$ cat config.mk
export PLATFORM = asap7
export DESIGN_NAME = cal_pulse_gen
export DESIGN_NICKNAME = d
export VERILOG_FILES = /design/src/rtl/cal_pulse_gen.sv
export SDC_FILE = /design/constraint.sdc
export NUM_CORES = 1
export LEC_CHECK = 0
export BUFFER_PORTS_ARGS = -buffer_cell BUFx2_ASAP7_75t_R
export CORE_UTILIZATION = 51
export CORNER = BC
export CTS_CLUSTER_SIZE = 8
export DETAILED_ROUTE_END_ITERATION = 8
export MAX_ROUTING_LAYER = M5
export PLACE_DENSITY_LB_ADDON = 0.3
export SYNTH_ARGS = -nofsm -noshare
export SYNTH_HDL_FRONTEND = slang
export SYNTH_SLANG_ARGS = --single-unit
$ cat constraint.sdc
# times in ps, capacitances in fF
create_clock -name clk_i -period 428 [get_ports clk_i]
set_input_delay 64.2 -clock clk_i [delete_from_list [all_inputs] [get_ports clk_i]]
set_output_delay 64.2 -clock clk_i [all_outputs]
set_load 2 [all_outputs]
$ cat src/rtl/cal_pulse_gen.sv
// cal_pulse_gen: programmable periodic/burst pulse source for the calibration path
module cal_pulse_gen #(
  parameter int CNT_WIDTH   = 32,
  parameter int BURST_WIDTH = 16
) (
  input  logic                   clk_i,
  input  logic                   arst_i,
  input  logic [CNT_WIDTH-1:0]   period_i,
  input  logic [CNT_WIDTH-1:0]   width_i,
  input  logic [BURST_WIDTH-1:0] burst_i,
  input  logic                   cfg_valid_i,
  output logic                   cfg_ready_o,
  input  logic                   run_i,
  output logic                   sig_o,
  output logic                   busy_o,
  output logic                   done_o,
  output logic                   err_o,
  output logic [BURST_WIDTH-1:0] pulse_cnt_o
);
  typedef enum logic {IDLE, RUN} state_t;
  state_t state_q, state_d;
  logic [CNT_WIDTH-1:0] period_q, period_d, width_q, width_d, c_q, c_d, c_inc;
  logic [BURST_WIDTH-1:0] burst_q, burst_d, cnt_d;
  logic loaded_q, loaded_d, pend_q, pend_d, run_q, sig_d, done_d, err_d;
  logic hs, cfg_ok, rise, wrap;
  assign cfg_ready_o = state_q == IDLE;
  assign busy_o      = state_q == RUN;
  assign hs          = cfg_valid_i & cfg_ready_o;
  assign cfg_ok      = period_i >= CNT_WIDTH'(2) && width_i != '0 && width_i < period_i;
  assign rise        = run_i & ~run_q;
  assign wrap        = c_q == period_q - CNT_WIDTH'(1);
  assign c_inc       = wrap ? '0 : c_q + CNT_WIDTH'(1);
  always_comb begin
    state_d  = state_q;
    period_d = period_q;
    width_d  = width_q;
    burst_d  = burst_q;
    loaded_d = loaded_q;
    pend_d   = pend_q | rise;
    c_d      = c_q;
    sig_d    = sig_o;
    done_d   = 1'b0;
    err_d    = err_o;
    cnt_d    = pulse_cnt_o;
    if (state_q == IDLE) begin
      if (hs) begin
        if (cfg_ok) begin
          period_d = period_i;
          width_d  = width_i;
          burst_d  = burst_i;
          loaded_d = 1'b1;
          err_d    = 1'b0;
        end else begin
          err_d = 1'b1;
        end
      end else if (pend_q) begin
        // a fresh edge in this very cycle must survive the consumption of the old one
        pend_d = rise;
        if (loaded_q) begin
          state_d = RUN;
          sig_d   = 1'b1;
          c_d     = '0;
          cnt_d   = BURST_WIDTH'(1);
        end else begin
          err_d = 1'b1;
        end
      end
    end else begin
      c_d   = c_inc;
      sig_d = c_inc < width_q;
      cnt_d = wrap ? pulse_cnt_o + BURST_WIDTH'(1) : pulse_cnt_o;
      if (wrap && !run_i) begin
        state_d = IDLE;
        sig_d   = 1'b0;
        cnt_d   = pulse_cnt_o;
      end else if (wrap && burst_q != '0 && pulse_cnt_o == burst_q) begin
        state_d = IDLE;
        sig_d   = 1'b0;
        done_d  = 1'b1;
        cnt_d   = pulse_cnt_o;
      end
    end
  end
  always_ff @(posedge clk_i or posedge arst_i) begin
    if (arst_i) begin
      state_q     <= IDLE;
      period_q    <= '0;
      width_q     <= '0;
      burst_q     <= '0;
      loaded_q    <= 1'b0;
      pend_q      <= 1'b0;
      run_q       <= 1'b0;
      c_q         <= '0;
      sig_o       <= 1'b0;
      done_o      <= 1'b0;
      err_o       <= 1'b0;
      pulse_cnt_o <= '0;
    end else begin
      state_q     <= state_d;
      period_q    <= period_d;
      width_q     <= width_d;
      burst_q     <= burst_d;
      loaded_q    <= loaded_d;
      pend_q      <= pend_d;
      run_q       <= run_i;
      c_q         <= c_d;
      sig_o       <= sig_d;
      done_o      <= done_d;
      err_o       <= err_d;
      pulse_cnt_o <= cnt_d;
    end
  end
endmodule

# Word-level counts from Yosys, hierarchy flattened
# Index checks and enable logic that the tools add are counted.
dict set report classes {
  addsub 3
  n_lt_le_gt_ge 3
  n_eq_ne 7
  muxes 34
  n_bitwise 5
  reduce_logical 15
}
# cell count
set op_table {}
lappend op_table {{2-to-1 mux 32 bit} 5}
lappend op_table {{2-to-1 mux 16 bit} 7}
lappend op_table {{< comparator 32 bit} 2}
lappend op_table {{adder 32 x 1 -> 32 bit, second input constant} 1}
lappend op_table {{== test 32 bit} 1}
lappend op_table {{greater-or-equal comparator 32 x 2 -> 1 bit, second input constant} 1}
lappend op_table {{nonzero test 32 bit} 1}
lappend op_table {{subtractor 32 x 1 -> 32 bit, second input constant} 1}
lappend op_table {{2-to-1 mux 1 bit} 22}
lappend op_table {{adder 16 x 1 -> 16 bit, second input constant} 1}
lappend op_table {{== test 16 bit} 1}
lappend op_table {{nonzero test 16 bit} 1}
lappend op_table {{AND reduction 3 bit} 3}
lappend op_table {{inequality test 2 bit, second input constant} 3}
lappend op_table {{AND reduction 6 bit} 1}
lappend op_table {{nonzero test 2 bit} 3}
lappend op_table {{logical AND 1 bit} 5}
lappend op_table {{inequality test 2 x 1 -> 1 bit, second input constant} 2}
lappend op_table {{bitwise AND 1 bit} 2}
lappend op_table {{inverter 1 bit} 2}
lappend op_table {{zero test 1 bit} 1}
lappend op_table {{bitwise OR 1 bit} 1}
dict set report totals {
  ff_bits 135
  input_bits 84
  out_inout_bits 21
  word_cells 79
}

# Depth between registers and ports, before layout
# Gate-level depths: netlist of the first run.
dict set report logic_depth {
  depth_word 7
  mapped_depth 16
  mapped_depth_nobuf 12
}

# Worst setup path after synthesis of the first run
# Ideal clock, no wire load.
dict set report synth_timing {
  kind {register to register}
  from {reg c_q[4]}
  to {reg sig_o}
  arrival_ps 385.1
  t_required_ps 413.0
  slack_ps 27.9
  stages_incl_launch_ff 15
  path_buffers 2
  synth_period_minus_slack_ps 400.1
  cell_sequence {DFFASRHQNx1 > OR5x1 > BUFx2 > OR5x1 > OR5x1 > BUFx2 > OR5x1 > NOR2x1 > XNOR2x2 > NAND2x1 > XNOR2x2 > OA211x2 > AND5x1 > OA31x2 > OAI21x1}
}
dict set report synth_between {
  elab_chain_len 6
}
# item line
set synth_rtl {}
lappend synth_rtl {{start: declaration} 22} ;# logic [CNT_WIDTH-1:0] period_q, period_d, width_q, width_d, c_q, c_d, c_inc;
lappend synth_rtl {{start signal: assignment} 93} ;# c_q <= '0;
lappend synth_rtl {{start signal: assignment} 106} ;# c_q <= c_d;
lappend synth_rtl {{adder 32 x 1 -> 32 bit / == test 32 bit (equally long branches)} {32, 31}}
lappend synth_rtl {{2-to-1 mux 32 bit / logical AND 1 bit (equally long branches)} {32, 76}}
lappend synth_rtl {{< comparator 32 bit / logical AND 1 bit (equally long branches)} {70, 76}}
lappend synth_rtl {{2-to-1 mux 1 bit} 76} ;# end else if (wrap && burst_q != '0 && pulse_cnt_o == burst_q) begin
lappend synth_rtl {{2-to-1 mux 1 bit *} 72} ;# if (wrap && !run_i) begin
lappend synth_rtl {{2-to-1 mux 1 bit *} 45} ;# if (state_q == IDLE) begin
lappend synth_rtl {{end signal: assignment} 107} ;# sig_o <= sig_d;
lappend synth_rtl {{end: declaration} 14} ;# output logic sig_o,
# Every way passes the cells marked *; elsewhere a longest branch is shown, timed or not.
# A chain may end at the register's enable or synchronous reset.

# Final worst setup path of the first run
dict set report layout_timing {
  from {reg period_q[3]}
  to {reg sig_o}
}
dict set report layout_between {
  elab_chain_len 7
}
# item line
set layout_rtl {}
lappend layout_rtl {{start: declaration} 22}
lappend layout_rtl {{start signal: assignment} 100} ;# period_q <= period_d;
lappend layout_rtl {{subtractor 32 x 1 -> 32 bit *} 31} ;# assign wrap = c_q == period_q - CNT_WIDTH'(1);
lappend layout_rtl {{== test 32 bit *} 31}
lappend layout_rtl {{2-to-1 mux 32 bit / logical AND 1 bit (equally long branches)} {32, 76}}
lappend layout_rtl {{< comparator 32 bit / logical AND 1 bit (equally long branches)} {70, 76}}
lappend layout_rtl {{2-to-1 mux 1 bit} 76}
lappend layout_rtl {{2-to-1 mux 1 bit *} 72}
lappend layout_rtl {{2-to-1 mux 1 bit *} 45}
# Marked as above.

==> summary.md, run 1 <==
| Metric | Value |
|---|---|
| CTS max path bufs | 2 |
| Sequential Area | slightly above 50 um2 |
| Global-route usage over all layers | 0.155 |
| DR WL/cell | roughly 2.5 um |
| Cells after Synth | about 1,200 |
| Cell row count | 65 |
| CP max FO | 37 |
| Hpwl dp | 2.94 mm |
| WP data required | 486 ps |
| Crit path kind | reg -> reg |
| DR vias | about 12,000 |
| Main synth FF type | DFFASRHQNx1 |
| M2 WL | around 1.5 mm |
| GRT overflow | 0 |
| Num Clock Sinks | 135 |
| First-pass GRT wire length | 5.79 mm |
| Synth top area share | 0.323 |
| Largest net degree at the start of global routing | 72 |
| # hold bufs at CTS | 0 |
| Placed Cells | 1,522 |
| Die Y | approximately 20 um |
| Via density | roughly 8.0 |
| Final Critical Period | about 420 ps |
| Slew headroom | 0.242 |
| Setup ws final | 6.53 ps |
| YS warnings | 1 |
| Pwr dens | 5430 nW/um2 |
| CTS root buf | BUFx4 |
| Share of layout cells above drive strength 1 | 0.374 |
| Final Instance Count excl. Fillers | 1,559 |
| Max-cap violation count | 0 |
| Port bufs | 104 |
| Post-synthesis register bit count | 135 |
| Status | finished, final reports clean |
| Startpoint type of the worst setup path | register |
| CP Capture Type | register |
| DIE AREA | between 300 and 400 um2 |
| Final Hold Viols | 0 |
| Initial Utilization | 0.513 |
| CP arrival | ~480 ps |
| Final Max Slew Viols | 0 |
| Cell taking the most area after synthesis | DFFASRHQNx1 |
| Post-place setup slack | 10.5 ps |
| Area of the multi-input gates | 96.5 um2 |
| Max VDD drop | 2.61 mV |
| Ys async rst share | 1.00 |
| Leak | 0.119 uW |
| CTS tree | done |
| M3 routed WL | 1.75 mm |
| Gp weighted congestion | 0.731 |
| Post-route clock period utilization | 0.985 |
| Die X | 19.6 um |
| P&R area growth vs syn | 14.0% |
| Tot Pwr | 981 uW |
| # setup viols final | 0 |
| Clk slew on worst S/H paths | around 12 ps |
| Pre-antenna DRT Iters | 4 |
| Nets | around 1,500 |
| Vias in the first global route | ~11,000 |
| Core ar. | 309 um2 |
| Worst Tran Pin Value | 242 ps |
| Setup_tns | 0 ps |
| Sequential area share after synthesis | 0.323 |
| Setup slack, reg-to-reg | 7 ps |
| Diodes inserted | 0 |
| Commonest non-fill, non-tap cells in the layout | DFFASRHQNx1, TIEHIx1, NAND2x1, INVx1, BUFx2 |
| Drt drc | 0 |
| 1st-iter DRT viols | 359 |
| Synth top area cells | DFFASRHQNx1, NAND2x1, XNOR2x2 |
| Syn Std Cell Area | 159 um2 |
| Synth Area per Inst | 0.135 um2 |
| Filler cells | 1,652 |
| Synth unique cells | 50 |
| Worst Skew | slightly above 5 ps |
| M4 WL post-DR | 513 um |
| I/O Pins | 105 |
| Hold Slack | 4.77 ps |
| Drt total wl | approximately 3.8 mm |
| CTS Buf Count | 17 |
| Tightest Hold Check Type | in -> reg |
| Clock latency on the worst-skew pair | 65 ps |
| Max Freq | approximately 2400 MHz |
| H-tree level count | 4 |
| Final ANT Viol Nets | 0 |
worst max-delay path: stages (launching register included):
cell	delay (ps)
DFFASRHQNx1	49
BUFx3	19
AND4x2	30
XNOR2x2	26
OR4x2	36
OR4x1	27
OR5x1	32
OR5x1	36
BUFx10	25
AND2x2	22
XNOR2x2	22
AND4x1	26
AND5x2	31
OA31x2	20
OAI21x1	7
registers in the layout (all words and copies together) (netlist names):
name and count:
err_o 1, done_o 1, period_q 32, sig_o 1
loaded_q 1, width_q 32, burst_q 16, c_q 32
busy_o 1, pend_q 1, run_q 1, pulse_cnt_o 16
metrics by stage:
stage	util	area, um2
after floorplan	-	164
after global placement	0.564	174
after detailed placement	0.564	174
after CTS	0.583	180
after global routing	0.585	181
final	0.585	181
final cells by class:
| cell class | instances | share of cell area |
|---|---|---|
| Sequential cell | 135 | 0.283 |
| Timing Repair Buffer | 157 | 0.0692 |
| Tie cell | 135 | 0.0327 |
| Tap cell | 130 | 0.0210 |
| Inverter | 115 | 0.0281 |
| Clock buffer | 22 | 0.0244 |
| Clock inverter | 10 | 0.00766 |
| Multi-Input combinational cell | 855 | 0.534 |
per-layer routing:
metal / global-route usage / share of wire
M5: 0.0223 / 0.021
M2: 0.303 / 0.39
M4: 0.0356 / 0.13
M3: 0.222 / 0.46
M7: - / 0
M6: - / 0
synth_stat cells, types with 11 or more instances:
cell / n
AO32x1: 20
AND4x1: 31
XOR2x2: 42
INVx1: 114
XNOR2x2: 68
OR3x1: 25
AND3x1: 44
OA21x2: 97
AO21x1: 85
OR2x2: 22
AND4x2: 11
OAI22x1: 13
NAND2x1: 129
AND5x1: 24
OR4x1: 26
BUFx2: 54
MAJx2: 11
AND2x2: 34
OR5x1: 21
OA211x2: 21
DFFASRHQNx1: 135
OAI21x1: 17
NOR2x1: 20
AOI21x1: 15
final timing paths:
kind / startpoint / to / depth (start not counted)
worst min-delay path: run_i / run_q$_DFF_PP0_ / 1
worst max-delay path: period_q[3]$_DFFE_PP0P_ / sig_o$_DFFE_PP0P_ / 14
min in group asynchronous: arst_i / width_q[1]$_DFFE_PP0P_ / 2
max in group asynchronous: arst_i / pulse_cnt_o[8]$_DFFE_PP0P_ / 3
worst max register to register: period_q[3]$_DFFE_PP0P_ / sig_o$_DFFE_PP0P_ / 14
worst min register to register: loaded_q$_DFFE_PP0P_ / loaded_q$_DFFE_PP0P_ / 1
logic make-up after synthesis:
kind of cell / count (synthesis) / share of synthesized area
flops: 135 / 0.323
compound gates: 313 / 0.222
other cells: 1 / 0.000276
fa+ha+maj: 11 / 0.00910
simple gates: 419 / 0.264
buf+inv: 186 / 0.0699
xor+xnor: 111 / 0.112
power by group:
part	total, uW	internal (uW)	switching (uW)
registers	370	370	0.0547
logic	85.5	34.4	51.0
clock network	525	305	220
repair_timing:
action | 4_1_cts | 5_1_grt
gates resized for setup | 0 | 3
setup buffers | 0 | 4
setup endpoints to repair | 0 | 1
endpoints found under the hold margin | 0 | 0
(Power assumes the default switching activity.)
==> run 2: changes to the inputs <==
--- a/config.mk
+++ b/config.mk
@@ -5,6 +5,7 @@
 export SDC_FILE = /design/constraint.sdc
 export NUM_CORES = 1
 export LEC_CHECK = 0
+export ABC_AREA = 1
 export BUFFER_PORTS_ARGS = -buffer_cell BUFx2_ASAP7_75t_R
 export CORE_UTILIZATION = 51
 export CORNER = BC
==> run 2 against run 1 <==
Net effect: sequential power is 17% higher; final cell count up 9.4%; non-clock buffer count fell by 15; sequential share of layout area is 1.4 points lower.
==> summary.md, run 2 <==
| Metric | Value |
|---|---|
| Sequential area share after synthesis | 0.304 (was 0.323) |
| Setup slack, reg-to-reg | 11 ps (was 7 ps) |
| Post-synthesis register bit count | 135 (unchanged) |
| Ys async rst share | 1.00 (unchanged) |
| Diodes inserted | 0 (unchanged) |
| Final Hold Viols | 0 (unchanged) |
| Slowest stage cell, crit path | DFFASRHQNx1 (unchanged) |
| CTS max path bufs | 2 (unchanged) |
| Num Clock Sinks | 135 (unchanged) |
| Gp weighted congestion | 0.648 (was 0.731) |
| Max-cap violation count | 0 (unchanged) |
| Drt drc | 0 (unchanged) |
| Clock latency on the worst-skew pair | 64 ps (was 65 ps) |
| Clk slew on worst S/H paths | 12 ps (about the same) |
| Final Critical Period | 417 ps (was 421 ps) |
| Simple-Gate Fraction of Synth Area | 0.310 (was 0.264) |
| Vias in the first global route | 11,000 (was 10,900) |
| Final instance area | 190 um2 (was 181 um2) |
| Most numerous cell in the Yosys netlist | NAND2x1 (was DFFASRHQNx1) |
| GRT overflow | 0 (unchanged) |
| Final ANT Viol Nets | 0 (unchanged) |
| First-pass GRT wire length | 5.73 mm (was 5.79 mm) |
| Crit path kind | reg -> reg (unchanged) |
| I/O Pins | 105 (unchanged) |
| Share of layout cells above drive strength 1 | 0.238 (was 0.374) |
| Post-route clock period utilization | 0.974 (was 0.985) |
| Compound-gate portion of the synthesized area | 0.189 (was 0.222) |
| Xor and xnor area share after synthesis | 0.113 (was 0.112) |
| Tightest Hold Check Type | in -> reg (unchanged) |
| CP Capture Type | register (unchanged) |
| Synth cell count leaders | NAND2x1, INVx1, DFFASRHQNx1, OAI21x1, NOR2x1 (was DFFASRHQNx1, NAND2x1, INVx1, OA21x2, AO21x1) |
| Worst Skew | 4.90 ps (was 5.12 ps) |
| Synth top area cells | DFFASRHQNx1, NAND2x1, XOR2x2 (was DFFASRHQNx1, NAND2x1, XNOR2x2) |
| Status | finished, final reports clean (unchanged) |
| Placed cell area | 185 um2 (was 174 um2) |
| Cell taking the most area after synthesis | DFFASRHQNx1 (unchanged) |
| DIE AREA | 406 um2 (was 385 um2) |
| Hpwl dp | 3.11 mm (was 2.94 mm) |
| Startpoint type of the worst setup path | register (unchanged) |
| WP data required | 476 ps (was 486 ps) |
| Pwr dens | 6010 nW/um2 (was 5430 nW/um2) |
| H-tree level count | 4 (unchanged) |
| Die Y | 20.2 um (was 19.6 um) |
| Port bufs | 104 (unchanged) |
| Synth unique cells | 43 (was 50) |
| Critical path cell sequence | NAND2x2, NOR2x2, NAND2x2, NOR2x2, XOR2x2, NAND2x1, NAND2x1, NOR2x2, NAND2x2, NOR2x2, NAND3x2, BUFx6f, NAND2x1, XOR2x2, NOR2x1, AOI21x1, OAI21x1, AOI21x1, OAI21x1, AOI21x1 (was BUFx3, AND4x2, XNOR2x2, OR4x2, OR4x1, OR5x1, OR5x1, BUFx10, AND2x2, XNOR2x2, AND4x1, AND5x2, OA31x2, OAI21x1) |
| CP max FO | 34 (was 37) |
| Most common cell on crit path | NOR2x2 |
| Setup_tns | 0 ps (unchanged) |
| Core ar. | 322 um2 (was 309 um2) |
| YS warnings | 1 (unchanged) |
| Slew headroom | 0.214 (was 0.242) |
| Setup ws final | 10.9 ps (was 6.53 ps) |
| Main synth FF type | DFFASRHQNx1 (unchanged) |
| Synth Area per Inst | 0.128 um2 (was 0.135 um2) |
| Top Registers | c_q x32, period_q x32, width_q x32 (unchanged) |
| Leak | 0.110 uW (was 0.119 uW) |
| Adder-cell share of the synthesized area | 0.00702 (was 0.00910) |
| Post-place setup slack | 15.0 ps (was 10.5 ps) |
| Worst Tran Pin Value | 251 ps (was 242 ps) |
| CTS Buf Count | 17 (unchanged) |
| Largest net degree at the start of global routing | 109 (was 72) |
| Max Freq | 2400 MHz (was 2370 MHz) |
| Initial Utilization | 0.522 (was 0.513) |
| Cells after Synth | 1,311 (was 1,176) |
| Die X | 20.2 um (was 19.6 um) |
| Combinational family with the most area after synthesis | simple AND/OR/NAND/NOR gates (unchanged) |
| Pre-antenna DRT Iters | 4 (unchanged) |
| Final Max Slew Viols | 0 (unchanged) |
| Nets | 1,644 (was 1,500) |
| P&R area growth vs syn | 13.2% (was 14.0%) |
| Drt total wl | 3.70 mm (was 3.83 mm) |
| Commonest non-fill, non-tap cell in the layout | NAND2x1 |
| Unrepaired setup endpoints after global routing | no |
| 1st-iter DRT viols | 269 (was 359) |
| Syn Std Cell Area | 168 um2 (was 159 um2) |
| Max VDD drop | 2.89 mV (was 2.61 mV) |
| Global-route usage over all layers | 0.145 (was 0.155) |
| CTS root buf | BUFx4 (unchanged) |
| CTS tree | done (unchanged) |
| # setup viols final | 0 (unchanged) |
| Via density | 7.13 (was 8.01) |
| Synth top area share | 0.304 (was 0.323) |
| DR vias | 12,200 (was 12,500) |
| Largest stage delay, worst path | 49 ps (about the same) |
| CP arrival | 465 ps (was 479 ps) |
| Commonest non-fill, non-tap cells in the layout | NAND2x1, INVx1, DFFASRHQNx1, TIEHIx1, OAI21x1 (was DFFASRHQNx1, TIEHIx1, NAND2x1, INVx1, BUFx2) |
| DR WL/cell | 2.17 um (was 2.45 um) |
| Cell row count | 66 (was 65) |
==> run 2: kinds of logic after synthesis <==
group | Yosys count
AOI/OAI and AO/OA | 279
xor gates and xnor gates | 118
adders and majority gates | 9
buffers and inverters | 246
DFF | 135
other | 1
and+or+nand+nor | 523
==> run 2: cell type report <==
| cell class | count | area (um2) |
|---|---|---|
| tie cells | 135 | 5.90 |
| clock buffers | 18 | 3.54 |
| clock inverters | 14 | 1.40 |
| fillers | 1743 | 132 |
| multi-input cells | 929 | 104 |
| well taps | 132 | 3.85 |
| flip-flops and latches | 135 | 51.2 |
| inverters | 200 | 8.81 |
| repair buffers | 142 | 11.3 |
==> run 2: power breakdown <==
part	leakage [uW]	switching (uW)	internal, uW
combinational	0.0903	136	109
sequential	0.0159	34.7	399
clock	0.00424	214	251
total	0.110	385	759
==> run 2: per-layer routing <==
| layer | GRT usage | wire, um |
|---|---|---|
| M4 | 0.0231 | 419 |
| M6 | - | 0 |
| M2 | 0.282 | 1420 |
| M7 | - | 0 |
| M5 | 0.0263 | 102 |
| M3 | 0.215 | 1760 |
==> run 2: worst max-delay path, delay by kind of cell (launching register included) <==
kind                   cells  cell delay (ps)
XOR/XNOR                   2               53
flip-flops                 1               49
buffers and inverters      1               25
AND/OR/NAND/NOR           12              202
AO/OA/AOI/OAI              5               52
==> run 2: timing repair <==
item                       CTS  global route
setup endpoints to repair    0             1
setup buffers                0             0
resized for setup            0             3
hold buffers                 0             0
==> run 2: through the flow <==
| step | utilization | instances | hold WS [ps] | power (uW) |
|---|---|---|---|---|
| after floorplan | - | 1445 | 36.9 | 631 |
| after global placement | 0.575 | 1673 | 38.1 | 683 |
| after detailed placement | 0.575 | 1673 | 38.4 | 686 |
| after CTS | 0.590 | 1705 | 2.84 | 1150 |
| after global routing | 0.590 | 1705 | 0.708 | 1180 |
| final | 0.590 | 1705 | 5.09 | 1140 |
==> run 2: final timing paths <==
kind / to / cells past startpoint / startpoint
min in group asynchronous: width_q[15]$_DFFE_PP0P_ / 2 / arst_i
setup / recovery: sig_o$_DFFE_PP0P_ / 20 / period_q[0]$_DFFE_PP0P_
setup reg to reg: sig_o$_DFFE_PP0P_ / 20 / period_q[0]$_DFFE_PP0P_
hold reg to reg: width_q[30]$_DFFE_PP0P_ / 1 / width_q[30]$_DFFE_PP0P_
hold / removal: run_q$_DFF_PP0_ / 1 / run_i
max in group asynchronous: c_q[31]$_DFFE_PP0P_ / 3 / arst_i
==> run 3: changes to the inputs <==
--- a/config.mk
+++ b/config.mk
@@ -7,12 +7,14 @@
 export LEC_CHECK = 0
 export ABC_AREA = 1
 export BUFFER_PORTS_ARGS = -buffer_cell BUFx2_ASAP7_75t_R
+export CORE_MARGIN = 1
 export CORE_UTILIZATION = 51
 export CORNER = BC
 export CTS_CLUSTER_SIZE = 8
 export DETAILED_ROUTE_END_ITERATION = 8
 export MAX_ROUTING_LAYER = M5
 export PLACE_DENSITY_LB_ADDON = 0.3
+export RECOVER_POWER = 100
 export SYNTH_ARGS = -nofsm -noshare
 export SYNTH_HDL_FRONTEND = slang
 export SYNTH_SLANG_ARGS = --single-unit
==> run 3 against run 2 <==
Net effect: the run now ends with capacitance limit, slew limit unresolved; cell area fell by 0.30%; critical path depth did not move; routed wire length fell by 0.16%; first-iteration DRC count rose by 14%; maximum frequency rose by 0.42%; highest routed layer unchanged; clock-buffer cell count did not move; clock skew fell by 0.33 ps; global-route usage did not move; largest power group unchanged.
==> summary.md, run 3 (synthesis results as in run 2) <==
| Metric | Value |
|---|---|
| CTS tree | done (unchanged) |
| CP arrival | 463 ps (was 465 ps) |
| Global route hottest layer | M2 (unchanged) |
| Cell row count | 66 (unchanged) |
| Slew headroom | -0.367 (was 0.214) |
| P&R area growth vs syn | 12.9% (was 13.2%) |
| Clk slew on worst S/H paths | 12 ps (about the same) |
| Combinational fraction of design power | 0.214 (was 0.215) |
| CP startpoint | period_q[0]$_DFFE_PP0P_ (unchanged) |
| Crit path kind | reg -> reg (unchanged) |
| # setup viols final | 0 (unchanged) |
| Tightest Hold Check Type | in -> reg (unchanged) |
| I/O Pins | 105 (unchanged) |
| DR WL/cell | 2.17 um (about the same) |
| Unrepaired setup endpoints after global routing | no (unchanged) |
| Min-delay src | run_i (unchanged) |
| Gp weighted congestion | 0.648 (unchanged) |
| Initial Utilization | 0.522 (unchanged) |
| Startpoint type of the worst setup path | register (unchanged) |
| CTS Buf Count | 17 (unchanged) |
| 1st-iter DRT viols | 306 (was 269) |
| CP Capture Type | register (unchanged) |
| DR vias | 12,200 (about the same) |
| Drt drc | 0 (unchanged) |
| Pre-antenna DRT Iters | 4 (unchanged) |
| Max VDD drop | 2.85 mV (was 2.89 mV) |
| GR Util M3 | 0.215 (unchanged) |
| Die X | 20.2 um (unchanged) |
| Pwr dens | 6030 nW/um2 (was 6010 nW/um2) |
| Commonest non-fill, non-tap cell in the layout | NAND2x1 (unchanged) |
| Switch share | 0.336 (was 0.337) |
| Pint | 760 uW (was 759 uW) |
| First-pass GRT wire length | 5.73 mm (unchanged) |
| Via density | 7.13 (about the same) |
| Diodes inserted | 0 (unchanged) |
| Die Y | 20.2 um (unchanged) |
| Vias in the first global route | 11,000 (unchanged) |
| Final Critical Period | 415 ps (was 417 ps) |
| Fin util | 0.589 (was 0.590) |
| H-tree level count | 4 (unchanged) |
| Global-route usage over all layers | 0.145 (unchanged) |
| Port bufs | 104 (unchanged) |
| M2 Track Usage GR | 0.282 (unchanged) |
| Commonest non-fill, non-tap cells in the layout | NAND2x1, INVx1, DFFASRHQNx1, TIEHIx1, OAI21x1 (unchanged) |
| Post-route clock period utilization | 0.970 (was 0.974) |
| DIE AREA | 406 um2 (unchanged) |
| CP max FO | 34 (unchanged) |
| FF-to-FF Start | period_q[0]$_DFFE_PP0P_ (unchanged) |
| Clock latency on the worst-skew pair | 64 ps (about the same) |
| Hpwl dp | 3.11 mm (unchanged) |
| Switching power | 385 uW (about the same) |
| Max Freq | 2410 MHz (was 2400 MHz) |
| Core ar. | 322 um2 (unchanged) |
| Final Hold Viols | 0 (unchanged) |
| CTS max path bufs | 2 (unchanged) |
| Num Clock Sinks | 135 (unchanged) |
| Leak | 0.109 uW (was 0.110 uW) |
| Seq pwr share | 0.380 (was 0.379) |
| Status | finished with violations (was finished, final reports clean) |
| Top Registers | c_q x32, period_q x32, width_q x32 (unchanged) |
| Final Max Slew Viols | 109 (was 0) |
| Largest net degree at the start of global routing | 109 (unchanged) |
| Worst Skew | 4.57 ps (was 4.90 ps) |
| # hold bufs at CTS | 0 (unchanged) |
| Filler cells | 1,755 (was 1,743) |
| Share of layout cells above drive strength 1 | 0.237 (was 0.238) |
| GRT overflow | 0 (unchanged) |
| CTS root buf | BUFx4 (unchanged) |
| Final ANT Viol Nets | 0 (unchanged) |
| Max-cap violation count | 1 (was 0) |
| Violated checks | capacitance limit, slew limit |
| Nets | 1,644 (unchanged) |
| Worst Tran Pin Value | 437 ps (was 251 ps) |
| Setup_tns | 0 ps (unchanged) |
| WP data required | 476 ps (about the same) |
| M4 usage in global routing | 0.0231 (unchanged) |
| Clock network fraction of total power | 0.406 (about the same) |
| Drt total wl | 3.70 mm (about the same) |
-- run 3: per-stage QoR --
step | worst slack [ps] | total power (uW) | std cells | instance area (um2) | hold slack (ps)
final | 12.7 | 1150 | 1705 | 190 | 5.03
after global routing | 1.23 | 1180 | 1705 | 190 | 0.708
after CTS | 9.97 | 1150 | 1705 | 190 | 2.84
after detailed placement | 15.0 | 686 | 1673 | 185 | 38.4
after global placement | 24.3 | 683 | 1673 | 185 | 38.1
after floorplan | 40.3 | 631 | 1445 | 174 | 36.9
-- run 3: power by group through the flow --
stage	clock (uW)	sequential (uW)	combinational, uW
after floorplan	0	441	190
after global placement	0	441	243
after detailed placement	0	441	245
after CTS	468	433	245
after global routing	483	437	257
final	465	435	245
-- run 3: worst max-delay path, cell delays in order, from the launching register on --
cell and delay, ps:
DFFASRHQNx1 49, NAND2x2 19, NOR2x2 25, NAND2x2 28, NOR2x2 17, XOR2x2 27
NAND2x1 11, NAND2x1 18, NOR2x2 11, NAND2x2 10, NOR2x2 14, NAND3x2 26
BUFx6f 26, NAND2x1 12, XOR2x2 26, NOR2x1 11, AOI21x1 12, OAI21x1 11
AOI21x1 12, OAI21x1 8, AOI21x1 9
-- run 3: layout make-up --
type | count | area [um2] | share of cell area
tie cells | 135 | 5.90 | 0.0311
well taps | 132 | 3.85 | 0.0203
clock buffers | 18 | 3.54 | 0.0187
repair buffers | 142 | 10.8 | 0.0568
inverters | 200 | 8.78 | 0.0463
clock inverters | 14 | 1.40 | 0.00738
flip-flops and latches | 135 | 51.2 | 0.270
multi-input cells | 929 | 104 | 0.550
-- run 3: timing repair --
item                                    in CTS  in global routing
endpoints found under the setup margin       0                  1
gates resized for setup                      0                  3
setup buffers                                0                  0
-- run 3: routing by layer --
metal / routed length, um / part of all wire
M7: 0 / 0
M6: 0 / 0
M5: 102 / 0.028
M4: 407 / 0.11
M3: 1750 / 0.47
M2: 1430 / 0.39
-- run 3: path summary, 6_finish.rpt --
kind                                          endpoint  slack [ps]  cells past startpoint
min                                    run_q$_DFF_PP0_           5                      1
max in group asynchronous  pulse_cnt_o[14]$_DFFE_PP0P_         163                      3
max reg2reg                          sig_o$_DFFE_PP0P_          13                     20
min reg2reg                    width_q[19]$_DFFE_PP0P_          38                      1
min in group asynchronous      width_q[15]$_DFFE_PP0P_          45                      2
max                                  sig_o$_DFFE_PP0P_          13                     20
